### config.mk
export PLATFORM = asap7
export DESIGN_NAME = ex_divseq
export DESIGN_NICKNAME = d
export VERILOG_FILES = /design/src/rtl/ex_divseq.sv
export SDC_FILE = /design/constraint.sdc
export NUM_CORES = 1
export LEC_CHECK = 0
export BUFFER_PORTS_ARGS = -buffer_cell BUFx2_ASAP7_75t_R
export CORE_MARGIN = 1.5
export CORE_UTILIZATION = 27
export CORNER = TC
export DETAILED_ROUTE_END_ITERATION = 10
export RECOVER_POWER = 100
export SYNTH_ARGS = -nofsm -noshare
export SYNTH_HDL_FRONTEND = slang
export SYNTH_SLANG_ARGS = --single-unit
### constraint.sdc
# times in ps, capacitances in fF
create_clock -name clk -period 760 [get_ports clk]
set_input_delay 76 -clock clk [delete_from_list [all_inputs] [get_ports clk]]
set_output_delay 76 -clock clk [all_outputs]
set_load 0.5 [all_outputs]
### src/rtl/ex_divseq.sv
// Iterative radix-2 restoring divider for 64-bit signed/unsigned DIV/DIVU.
// One operation in flight; the quotient, remainder and tag return over a valid/ready handshake.
module ex_divseq #(
  parameter int unsigned TAG_W = 6
) (
  input  logic             clk,
  input  logic             rst_n,
  input  logic             flush,
  input  logic             in_valid,
  output logic             in_ready,
  input  logic             in_signed,
  input  logic [63:0]      in1,
  input  logic [63:0]      in2,
  input  logic [TAG_W-1:0] in_tag,
  output logic             out_valid,
  input  logic             out_ready,
  output logic [63:0]      out,
  output logic [63:0]      out2,
  output logic [TAG_W-1:0] out_tag
);

  localparam int unsigned XLEN  = 64;
  localparam int unsigned CNT_W = 6;

  localparam logic [1:0] S_IDLE = 2'd0;
  localparam logic [1:0] S_CALC = 2'd1;
  localparam logic [1:0] S_FIX  = 2'd2;
  localparam logic [1:0] S_DONE = 2'd3;

  localparam logic [XLEN-1:0] MIN_NEG  = {1'b1, {(XLEN-1){1'b0}}};
  localparam logic [XLEN-1:0] ALL_ONES = {XLEN{1'b1}};

  logic [1:0]       state_q, state_d;
  logic [XLEN-1:0]  rem_q, rem_d;
  logic [XLEN-1:0]  quo_q, quo_d;
  logic [XLEN-1:0]  dvs_q, dvs_d;
  logic [CNT_W-1:0] cnt_q, cnt_d;
  logic             neg_q_q, neg_q_d;
  logic             neg_r_q, neg_r_d;
  logic [TAG_W-1:0] tag_q, tag_d;
  logic             out_valid_d;
  logic [XLEN-1:0]  out_d, out2_d;
  logic [TAG_W-1:0] out_tag_d;

  logic [XLEN-1:0]  mag1_c, mag2_c;
  logic [XLEN:0]    shifted_c;
  logic             fits_c;

  assign in_ready = (state_q == S_IDLE);

  // Operand magnitudes; negating MIN yields 2^63 as an unsigned value.
  assign mag1_c = (in_signed && in1[XLEN-1]) ? (-in1) : in1;
  assign mag2_c = (in_signed && in2[XLEN-1]) ? (-in2) : in2;

  // The shifted remainder keeps its carry-out bit so divisors above 2^63 still compare correctly.
  assign shifted_c = {rem_q, quo_q[XLEN-1]};
  assign fits_c    = (shifted_c >= {1'b0, dvs_q});

  // Next-state and datapath decode.
  always_comb begin
    state_d     = state_q;
    rem_d       = rem_q;
    quo_d       = quo_q;
    dvs_d       = dvs_q;
    cnt_d       = cnt_q;
    neg_q_d     = neg_q_q;
    neg_r_d     = neg_r_q;
    tag_d       = tag_q;
    out_valid_d = out_valid;
    out_d       = out;
    out2_d      = out2;
    out_tag_d   = out_tag;

    if (flush) begin
      state_d     = S_IDLE;
      out_valid_d = 1'b0;
    end else begin
      case (state_q)
        S_IDLE: begin
          if (in_valid) begin
            tag_d   = in_tag;
            neg_q_d = in_signed & (in1[XLEN-1] ^ in2[XLEN-1]);
            neg_r_d = in_signed & in1[XLEN-1];
            rem_d   = '0;
            quo_d   = mag1_c;
            dvs_d   = mag2_c;
            cnt_d   = '0;
            if (in2 == '0) begin
              out_d     = ALL_ONES;
              out2_d    = in1;
              out_tag_d = in_tag;
              state_d   = S_DONE;
            end else if (in_signed && (in1 == MIN_NEG) && (in2 == ALL_ONES)) begin
              out_d     = in1;
              out2_d    = '0;
              out_tag_d = in_tag;
              state_d   = S_DONE;
            end else begin
              state_d = S_CALC;
            end
          end
        end
        S_CALC: begin
          if (fits_c) begin
            rem_d = XLEN'(shifted_c - {1'b0, dvs_q});
            quo_d = {quo_q[XLEN-2:0], 1'b1};
          end else begin
            rem_d = shifted_c[XLEN-1:0];
            quo_d = {quo_q[XLEN-2:0], 1'b0};
          end
          cnt_d = cnt_q + CNT_W'(1);
          if (cnt_q == {CNT_W{1'b1}}) begin
            state_d = S_FIX;
          end
        end
        S_FIX: begin
          out_d     = neg_q_q ? (-quo_q) : quo_q;
          out2_d    = neg_r_q ? (-rem_q) : rem_q;
          out_tag_d = tag_q;
          state_d   = S_DONE;
        end
        S_DONE: begin
          // out_valid rises one edge after entering DONE; the result is taken only once it is visible.
          if (out_valid && out_ready) begin
            out_valid_d = 1'b0;
            state_d     = S_IDLE;
          end else begin
            out_valid_d = 1'b1;
          end
        end
        default: begin
          state_d = S_IDLE;
        end
      endcase
    end
  end

  // State and output registers.
  always_ff @(posedge clk or negedge rst_n) begin
    if (!rst_n) begin
      state_q   <= S_IDLE;
      rem_q     <= '0;
      quo_q     <= '0;
      dvs_q     <= '0;
      cnt_q     <= '0;
      neg_q_q   <= 1'b0;
      neg_r_q   <= 1'b0;
      tag_q     <= '0;
      out_valid <= 1'b0;
      out       <= '0;
      out2      <= '0;
      out_tag   <= '0;
    end else begin
      state_q   <= state_d;
      rem_q     <= rem_d;
      quo_q     <= quo_d;
      dvs_q     <= dvs_d;
      cnt_q     <= cnt_d;
      neg_q_q   <= neg_q_d;
      neg_r_q   <= neg_r_d;
      tag_q     <= tag_d;
      out_valid <= out_valid_d;
      out       <= out_d;
      out2      <= out2_d;
      out_tag   <= out_tag_d;
    end
  end

endmodule

# --- Word level (Yosys, flattened, before mapping) ---
# Cells that the tools add are included.
word_totals:
  register_bits: 343
  out_inout_bits: 136
  word_cells: 82
classes:
  n_addsub: 6
  n_lt_le_gt_ge: 1
  eq_ne: 11
  mux: 34
  n_bitwise: 4
  reduce_logical: 14
ops:
  columns: ["operator", "count"]
  rows:
  - ["$mux W64", 13]
  - ["$pmux W64 S2", 4]
  - ["$neg A64 Y64", 4]
  - ["$eq A64 B64 Y1 const B", 2]
  - ["$ge A65 B64 Y1", 1]
  - ["$logic_not A64 Y1", 1]
  - ["$sub A64 B64 Y64", 1]
  - ["$mux W6", 4]
  - ["$pmux W6 S2", 2]
  - ["$mux W2", 6]
  - ["$ne A3 B3 Y1 const B", 3]
  - ["$reduce_and A3 Y1", 3]
  - ["$pmux W2 S4", 1]
  - ["$add A6 B1 Y6 const B", 1]
  - ["$eq A6 B6 Y1 const B", 1]
  - ["$reduce_bool A2 Y1", 3]
  - ["$logic_and A1 B1 Y1", 5]
  - ["$eq A2 B2 Y1 const B", 2]
  - ["$mux W1", 4]
  - ["$reduce_and A4 Y1", 1]
  - ["$ne A3 B1 Y1 const B", 1]
  - ["$and A1 B1 Y1", 2]
  - ["$eq A2 B1 Y1 const B", 1]
  - ["$logic_not A2 Y1", 1]
  - ["other kinds (3)", 3]

# --- Depth between registers and ports, before layout ---
# Gate-level depths: netlist of the first run.
logic_depth:
  ltp_word: 8
  ltp_mapped: 14

# --- Worst setup path after synthesis of the first run ---
# Ideal clock, no wire load.
synth_path:
  path_type: "input-to-reg"
  start: "input in1[3]"
  end: "register out[0]"
  setup_time_ps: 26.9
  t_arrival_ps: 634.0
  required_time_ps: 733.1
  path_slack_ps: 99.0
  path_stages: 14
  n_path_buf: 2
  cell_sequence: "OR5x1 -> OR4x1 -> OR4x1 -> OR4x1 -> OR4x1 -> OR4x1 -> OR5x1 -> OR3x1 -> NAND3x2 -> NAND2x2 -> BUFx6f -> BUFx4f -> AO221x1 -> OAI21x1"
synth_between:
  elab_chain_cells: 5
synth_rtl:
  columns: ["item", "line_no", "rtl"]
  rows:
  - ["from (decl)", "12", "input logic [63:0] in1,"]
  - ["$eq A64 B64 Y1", "93", "end else if (in_signed && (in1 == MIN_NEG) && (in2 == ALL_ONES)) begin"]
  - ["$logic_and A1 B1 Y1 (2 in series)", "93", null]
  - ["$ne A3 B1 Y1 (no line)", null, null]
  - ["$reduce_and A4 Y1 (no line)", null, null]
  - ["to (signal assigned)", "163", "out <= out_d;"]
  - ["to (decl)", "17", "output logic [63:0] out,"]
# No other way between the ends.
# A chain may end at the register's enable or synchronous reset.

# --- Worst setup path in the final report of the first run ---
layout_path:
  start: "input in1[3]"
  end: "register out[22]"
# Same word-level chain as after synthesis.

==> impl_metrics.json, run 1 <==
{
  "status": "finished with violations",
  "violations": "slew limit",
  "start_kind": "primary input",
  "cts_root_buffer": "BUFx8",
  "rows": 146,
  "yosysWarnings": 1,
  "skew_ps": 10.29,
  "globalRouteOverflowTotal": 0,
  "leakage_nw": 370.9,
  "worst_pin_slew_ps": 478.9,
  "drt-total-wl_mm": 13.15,
  "final_nets": 3858,
  "critPathMaxFanout": 40,
  "cts.sinks": 343,
  "h-tree-depth": 1,
  "clock_path_buffers": 3,
  "hold_ws_ps": 12.41,
  "dp_hpwl_mm": 10.30,
  "relSlewSlack": -0.4966,
  "synth.distinct_cells": 42,
  "drt-wirelength-per-cell_microns": 3.208,
  "vias_per_cell": 8.317,
  "grt_pass1_wl_mm": 18.68,
  "cts_setup_buffers": 0,
  "required_ps": 846,
  "hold_violations": 0,
  "max_stage_delay_ps": 77,
  "drcViolationCount": 0,
  "drt-pass1-iter-count": 5,
  "async_flop_share": 1.000,
  "fp.dieH_microns": 42.66,
  "m4WireLength_mm": 1.615,
  "place.gp.congestion": 0.6095,
  "grt_pass1_vias": 28800,
  "min_period_ps": 678.3,
  "power_frac_comb": 0.439,
  "wl_m3_mm": 5.679,
  "switchingPower_mw": 0.9012,
  "hold_path_class": "primary input to flop",
  "vias": 34100,
  "path_cells": "BUFx2 > OR5x1 > OR4x1 > OR4x1 > OR4x1 > OR4x1 > OR4x1 > OR5x1 > OR3x1 > NAND3x2 > NAND2x1 > BUFx2 > BUFx3 > AO21x1",
  "clk_latency_ps": 100,
  "timing_worst_setup_path_type": "primary input to flop",
  "cp_slowest_cell": "BUFx2",
  "setup_viol": 0,
  "final.period_utilization": 0.8925,
  "grt_max_degree": 102,
  "dieWidth_microns": 42.66,
  "numCtsBuffers": 23,
  "maxCapViolations": 0,
  "synth_area_sq_um": 424.7,
  "internal_power_mw": 1.535,
  "synthCells": 3233,
  "top_level_ports": 276,
  "switching_share": 0.3699,
  "dieArea_sq_um": 1820,
  "avgSynthCellArea_sq_um": 0.1314,
  "wl_m2_mm": 5.337,
  "p_clk_frac": 0.191,
  "portBuffers": 275,
  "peakVddDrop_v": 0.002068,
  "cts_tree": "done",
  "diodes": 0,
  "crit_top_cell": "OR4x1",
  "ys_ff_latch": 343,
  "tns_ps": 0,
  "rsz0062_at_grt": "false",
  "fmax_mhz": 1474,
  "start_util": 0.2718,
  "arrival_ps": 765,
  "layout-drive-gt1-share": 0.3926,
  "ys_seq_area_frac": 0.3061,
  "grtUsageTotal": 0.08315,
  "drt_iter0_markers": 894,
  "endpoint_kind": "flop",
  "final_antenna_net_count": 0,
  "slew_violations": 193,
  "power.sequential.fraction": 0.370,
  "path_clk_slew_ps": 15,
  "powerDensity_nw_per_um2": 5193,
  "core_area_sq_um": 1562,
  "area_growth_pct": 10.46,
  "synth_flop_cell": "DFFASRHQNx1"
}
==> worst max-delay path: cells and delay by family <==
kind | cells | cell delay, ps
buf+inv | 3 | 158
compound gates | 1 | 29
simple gates | 10 | 481
==> cell usage in the layout (no fill, tap or decap), drive strengths merged, types with 10 or more instances in the layout <==
cell / synthesis / layout
AND2: 237 / 237
AND3: 124 / 124
AND4: 70 / 70
AND5: 24 / 24
AO21: 307 / 307
AO22: 39 / 39
AO221: 76 / 76
AO32: 41 / 41
AOI21: 75 / 75
BUF: 213 / 364
DFFASRHQN: 343 / 343
INV: 264 / 271
MAJ: 37 / 37
NAND2: 164 / 164
NAND3: 35 / 35
NOR2: 49 / 49
OA21: 238 / 238
OA211: 143 / 143
OAI21: 61 / 61
OR2: 56 / 56
OR3: 188 / 188
OR4: 33 / 33
OR5: 10 / 10
TIEHI: 1 / 343
XNOR2: 300 / 300
XOR2: 66 / 66
==> power by group through the flow <==
stage,clock [mW],combinational [mW],sequential [mW]
global placement,0,1.07,0.907
CTS,0.471,1.08,0.896
detailed placement,0,1.08,0.907
floorplan,0,0.842,0.842
finish,0.466,1.07,0.900
global route,0.488,1.13,0.911
==> registers in the layout (all words and copies together) (netlist names) <==
signal,count
neg_q_q,1
out_valid,1
tag_q,6
neg_r_q,1
out,64
rem_q,64
out_tag,6
state_q,2
quo_q,64
dvs_q,64
out2,64
cnt_q,6
==> per-stage QoR <==
step	worst slack (ps)	instances	util	area, sq um	power, mW
global placement	54.76	4049	0.2942	459.6	1.979
floorplan	99.03	3575	-	439.7	1.684
CTS	146.0	4099	0.3009	470.2	2.447
finish	81.71	4100	0.3003	469.1	2.436
global route	69.38	4100	0.3003	469.1	2.527
detailed placement	48.31	4049	0.2942	459.6	1.983
==> worst paths after layout <==
| path | startpoint | slack, ps | cells past startpoint | end |
|---|---|---|---|---|
| min in group asynchronous | rst_n | 99 | 2 | quo_q[8] |
| min reg2reg | cnt_q[3] | 58 | 1 | cnt_q[3] |
| max | in1[3] | 82 | 14 | out[22] |
| min | in2[0] | 12 | 2 | dvs_q[0] |
| max in group asynchronous | rst_n | 252 | 4 | dvs_q[50] |
| max reg2reg | rem_q[7] | 119 | 13 | rem_q[21] |
==> synth_stat cells, types with 7 or more instances <==
cell	number	area, sq um
AO22x1	39	5.118
AOI21x1	75	8.748
DFFASRHQNx1	343	130.0
AO21x1	307	26.86
NAND2x1	163	14.26
MAJx2	37	4.855
AND2x2	236	20.65
BUFx3	8	0.6998
INVx1	264	11.55
OR4x1	33	3.368
OR5x1	10	1.166
OR2x2	56	4.899
AOI22x1	9	1.312
XNOR2x2	300	48.11
AO221x1	76	11.08
BUFx2	201	14.65
AOI211x1	7	1.225
OAI21x1	61	7.115
OR3x1	188	16.45
OA21x2	238	24.29
AO32x1	41	4.782
AND3x1	124	10.85
XOR2x2	66	10.59
NAND3x1	34	5.453
OA31x2	7	1.531
OA211x2	143	16.68
AND4x1	70	7.144
NOR2x1	49	4.287
AND5x1	24	2.799
==> cell type report <==
type | count | area [sq um]
clock buffers | 34 | 8.908
fillers | 7269 | 1093
clock inverters | 8 | 1.064
flip-flops and latches | 343 | 130.0
inverters | 264 | 11.55
multi-input cells | 2412 | 267.1
tie cells | 343 | 15.00
well taps | 366 | 10.67
repair buffers | 330 | 24.82
==> per-layer routing <==
metal,GRT usage,share of wire
M2,0.2139,0.41
M3,0.1483,0.43
M4,0.02729,0.12
M5,0.01994,0.040
M6,0,0
M7,0,0
==> logic make-up after synthesis <==
| logic type | after synthesis | share of synthesized area |
|---|---|---|
| simple gates | 990 | 0.2164 |
| xor+xnor | 366 | 0.1382 |
| flops | 343 | 0.3061 |
| buf+inv | 477 | 0.06457 |
| compound gates | 1018 | 0.2627 |
| fa+ha+maj | 38 | 0.01191 |
| other cells | 1 | 0.0001030 |
==> what timing repair did <==
action	in CTS	in global routing
setup endpoints to repair	0	0
endpoints found under the hold margin	66	0
resized for setup	0	0
hold buffers	8	0
No activity file was read; power rests on OpenSTA's default activity.
==> inputs of run 2 (changes only) <==
- ABC_CLOCK_PERIOD_IN_PS: default -> 760
- CORE_UTILIZATION: 27 -> 60
- PLACE_DENSITY: default -> 0.82
==> impl_metrics.json, run 2 (synthesized netlist as in run 1, its figures left out) <==
{
  "critPathBufInv": 2,
  "path_cells": "BUFx2 > OR5x1 > OR4x1 > OR4x1 > OR4x1 > OR4x1 > OR4x1 > OR5x1 > OR3x1 > NAND3x2 > NAND2x1 > BUFx3 > OR3x1 > OA21x2",
  "grt_max_degree": 125,
  "fmax_mhz": 1408,
  "fp.dieH_microns": 29.61,
  "final_antenna_net_count": 0,
  "reg2reg_depth": 6,
  "drcViolationCount": 0,
  "dp_hpwl_mm": 8.245,
  "clock_path_buffers": 3,
  "final.period_utilization": 0.9346,
  "clk_latency_ps": 99,
  "place.gp.congestion": 0.6167,
  "core_area_sq_um": 703.0,
  "powerDensity_nw_per_um2": 5092,
  "cts_setup_buffers": 0,
  "register_area_sq_um": 130.0,
  "drt-wirelength-per-cell_microns": 2.734,
  "worst_pin_slew_ps": 596.5,
  "worstHoldStart": "in_tag[3]",
  "globalRouteOverflowTotal": 0,
  "critPathMaxFanout": 95,
  "hold_path_end": "tag_q[3]",
  "h-tree-depth": 1,
  "dieArea_sq_um": 876.5,
  "cts_root_buffer": "BUFx8",
  "endpoint_kind": "flop",
  "most-common-layout-cells": "DFFASRHQNx1, TIEHIx1, AO21x1, BUFx2, XNOR2x2",
  "cts_resized": 0,
  "p_clk_frac": 0.176,
  "dieWidth_microns": 29.61,
  "min_period_ps": 710.3,
  "cpLargestDelayFamily": "simple AND/OR/NAND/NOR gates",
  "portBuffers": 275,
  "switching_share": 0.3641,
  "status": "finished with violations",
  "place_area_sq_um": 455.3,
  "grtUsageTotal": 0.1420,
  "path_clk_slew_ps": 19,
  "switchingPower_mw": 0.8588,
  "maxCapViolations": 2,
  "crit_top_cell": "OR4x1",
  "r2r_end": "quo_q[3]",
  "rsz0062_at_grt": "false",
  "rows": 98,
  "relSlewSlack": -0.8639,
  "r2r_setup_slack_ps": 119,
  "power_frac_comb": 0.439,
  "hold_path_class": "primary input to flop",
  "cp_slowest_cell": "OR3x1",
  "drt-total-wl_mm": 10.84,
  "leakage_nw": 366.6,
  "drt-pass1-iter-count": 4,
  "grt_pass1_wl_mm": 16.03,
  "grt_pass1_vias": 28320,
  "post-route-cell-area_sq_um": 463.1,
  "final_util": 0.6588,
  "top_level_ports": 276,
  "setup_viol": 0,
  "tns_ps": 0,
  "peakVddDrop_v": 0.003761,
  "max_stage_delay_ps": 68,
  "final_nets": 3845,
  "arrival_ps": 793,
  "cts_tree": "done",
  "reg2reg_from": "state_q[0]",
  "timing_worst_setup_path_type": "primary input to flop",
  "multi_input_area_sq_um": 267.1,
  "start_kind": "primary input",
  "drt_iter0_markers": 1240,
  "numCtsBuffers": 21,
  "internal_power_mw": 1.499,
  "n_fill_cell": 3742,
  "violations": "capacitance limit, slew limit",
  "diodes": 0,
  "skew_ps": 13.26,
  "power.sequential.fraction": 0.384,
  "area_growth_pct": 9.046,
  "vias_per_cell": 8.534,
  "vias": 33830,
  "hold_violations": 0,
  "cts.sinks": 343,
  "start_util": 0.6042,
  "layout-drive-gt1-share": 0.3900,
  "hold_depth": 2,
  "slew_violations": 407,
  "required_ps": 843
}
==> run 2: cell types whose count changed in the layout (fill, tap and decap cells not counted), moves of 2 or more <==
cell,delta
BUFx16f,-2
BUFx2,-5
BUFx8,-4
INVx3,+2
BUFx6f,-4
==> run 2: worst reg2reg max path, delay by kind of cell, from the launching register on <==
kind                   cells  stage delay [ps]
buffers and inverters      3              299
DFF                        1              139
and+or+nand+nor            2              120
AOI/OAI and AO/OA          1               60
==> run 2: power groups by stage <==
| stage | clock network (mW) | logic [mW] | registers, mW |
|---|---|---|---|
| after floorplan | 0 | 0.842 | 0.842 |
| after global placement | 0 | 1.02 | 0.909 |
| after detailed placement | 0 | 1.03 | 0.911 |
| after CTS | 0.415 | 1.03 | 0.901 |
| after global routing | 0.430 | 1.08 | 0.916 |
| final | 0.416 | 1.04 | 0.906 |
==> run 2: timing repair <==
| item | in CTS | in global routing |
|---|---|---|
| endpoints found under the hold margin | 38 | 4 |
| endpoints found under the setup margin | 0 | 0 |
| hold buffers | 5 | 3 |
==> run 2: layout make-up <==
| cell class | count | area share |
|---|---|---|
| tap | 246 | 0.01549 |
| clock inverter | 8 | 0.002015 |
| tie | 343 | 0.03239 |
| sequential | 343 | 0.2807 |
| inverter | 264 | 0.02493 |
| multi-input combinational | 2412 | 0.5767 |
| clock buffer | 29 | 0.01650 |
| timing repair buffer | 319 | 0.05119 |
==> run 2: per-stage QoR <==
step / cells / power (mW) / hold slack, ps / setup slack, ps
4_1_cts: 3961 / 2.348 / 0.1841 / 137.5
2_1_floorplan: 3575 / 1.684 / 54.78 / 99.03
3_5_place_dp: 3919 / 1.941 / 58.27 / 43.65
6_report: 3964 / 2.358 / 2.968 / 49.74
5_1_grt: 3964 / 2.428 / 0.05797 / 51.70
3_3_place_gp: 3919 / 1.932 / 58.12 / 49.71
==> run 2: worst max path at each step <==
stage,endpoint,start,cells after the start
floorplan,out[0],in1[3],14
global placement,out[6],in1[0],14
detailed placement,out[16],in1[0],14
CTS,out[23],in1[0],14
global route,out2[18],in1[0],14
finish,out2[18],in1[0],14
==> run 2: routing by layer <==
| metal | GRT usage | vias up | wire length [microns] |
|---|---|---|---|
| M2 | 0.3619 | 18390 | 3705 |
| M3 | 0.2752 | 3155 | 5005 |
| M4 | 0.04013 | 264 | 1857 |
| M1 | - | 12000 | - |
| M5 | 0.02022 | 10 | 265 |
| M6 | 0 | 2 | 1 |
| M7 | 0 | - | 0 |
==> inputs of run 3 (changes only) <==
- GPL_TIMING_DRIVEN: default -> 0
==> impl_metrics.json, run 3 (synthesized netlist as in run 1, its figures left out) <==
{
  "final_common_cell": "BUFx2",
  "setup_viol": 0,
  "path_cells": "BUFx2 > OR5x1 > OR4x1 > OR4x1 > OR4x1 > OR4x1 > OR4x1 > OR5x1 > OR3x1 > NAND3x1 > AND2x2 > BUFx2 > BUFx2 > OA21x2",
  "power.sequential.fraction": 0.360,
  "drcViolationCount": 0,
  "grtUsageTotal": 0.1585,
  "clk_latency_ps": 97,
  "arrival_ps": 796,
  "vias_per_cell": 8.435,
  "peakVddDrop_v": 0.003065,
  "relSlewSlack": -0.4270,
  "path_clk_slew_ps": 17,
  "critPathMaxFanout": 10,
  "violations": "slew limit",
  "slew_violations": 342,
  "layout-drive-gt1-share": 0.4181,
  "place.gp.congestion": 0.6854,
  "dieWidth_microns": 29.61,
  "grt_pass1_wl_mm": 17.31,
  "endpoint_kind": "flop",
  "status": "finished with violations",
  "drt_iter0_markers": 1000,
  "cts_tree": "done",
  "p_clk_frac": 0.170,
  "tns_ps": 0,
  "final.period_utilization": 0.9539,
  "required_ps": 831,
  "drt-wirelength-per-cell_microns": 2.912,
  "place_ws_ps": -7.212,
  "portBuffers": 275,
  "leakage_nw": 383.1,
  "timing_worst_setup_path_type": "primary input to flop",
  "cpLargestDelayFamily": "simple AND/OR/NAND/NOR gates",
  "start_util": 0.6042,
  "rsz0062_at_grt": "false",
  "core_area_sq_um": 703.0,
  "top_level_ports": 276,
  "cp_slowest_cell": "OR5x1",
  "maxCapViolations": 0,
  "powerDensity_nw_per_um2": 5012,
  "grt_pass1_vias": 29820,
  "clock_path_buffers": 3,
  "cts.sinks": 343,
  "power_frac_comb": 0.470,
  "hold_path_class": "primary input to flop",
  "fp.dieH_microns": 29.61,
  "p_total_mw": 2.386,
  "drt-pass1-iter-count": 5,
  "vias": 34970,
  "dp_hpwl_mm": 9.921,
  "final_nets": 4026,
  "grt_max_degree": 90,
  "critPathBufInv": 3,
  "most-common-layout-cells": "BUFx2, DFFASRHQNx1, TIEHIx1, AO21x1, XNOR2x2",
  "fin_ws_ps": 35.05,
  "final_util": 0.6772,
  "cts_setup_buffers": 0,
  "internal_power_mw": 1.504,
  "max_stage_delay_ps": 72,
  "worst_pin_slew_ps": 456.6,
  "final_antenna_net_count": 0,
  "area_growth_pct": 12.09,
  "min_period_ps": 724.9,
  "fmax_mhz": 1379,
  "cts_resized": 0,
  "crit_top_cell": "OR4x1",
  "start_kind": "primary input",
  "rows": 98,
  "hold_buffers": 8,
  "hold_ws_ps": 5.020,
  "dieArea_sq_um": 876.5,
  "globalRouteOverflowTotal": 0,
  "diodes": 0,
  "skew_ps": 11.02,
  "switchingPower_mw": 0.8816,
  "h-tree-depth": 1,
  "numCtsBuffers": 21,
  "drt-total-wl_mm": 12.07,
  "hold_violations": 0,
  "switching_share": 0.3695,
  "cts_root_buffer": "BUFx8"
}
==> run 3: path summary, 6_finish.rpt <==
| path | endpoint | start | cells after the start | slack (ps) |
|---|---|---|---|---|
| worst max register to register | out[59] | quo_q[0] | 12 | 156 |
| worst min register to register | out[0] | out[0] | 1 | 57 |
| min in group asynchronous | out[6] | rst_n | 3 | 12 |
| worst min-delay path | out_valid | flush | 2 | 5 |
| max in group asynchronous | dvs_q[57] | rst_n | 4 | 371 |
| worst max-delay path | out2[7] | in1[3] | 14 | 35 |
==> run 3: power groups by stage <==
stage	sequential [mW]	combinational [mW]	clock [mW]
floorplan	0.842	0.842	0
detailed placement	0.867	1.11	0
finish	0.859	1.12	0.406
global route	0.868	1.16	0.420
global placement	0.868	1.10	0
CTS	0.856	1.12	0.404
==> run 3: cell type report <==
type / count / area (sq um)
Buffer: 213 / 15.69
Fill cell: 3865 / 226.9
Clock inverter: 11 / 1.823
Sequential cell: 343 / 130.0
Clock buffer: 26 / 6.896
Tie cell: 343 / 15.00
Timing Repair Buffer: 287 / 20.92
Tap cell: 246 / 7.173
Inverter: 264 / 11.55
Multi-Input combinational cell: 2412 / 267.0
==> run 3: routing by layer <==
metal / share of wire / GRT usage / wire (microns)
M7: 0.0014 / 0.001859 / 17
M6: 0.00091 / 0 / 11
M5: 0.043 / 0.04062 / 521
M4: 0.16 / 0.04119 / 1948
M3: 0.48 / 0.3263 / 5818
M2: 0.31 / 0.3660 / 3751
==> run 3: metrics by stage <==
stage / cells / instance area [sq um]
floorplan: 3575 / 439.7
global placement: 4096 / 466.9
detailed placement: 4100 / 468.7
CTS: 4145 / 478.0
global route: 4145 / 476.1
finish: 4145 / 476.1
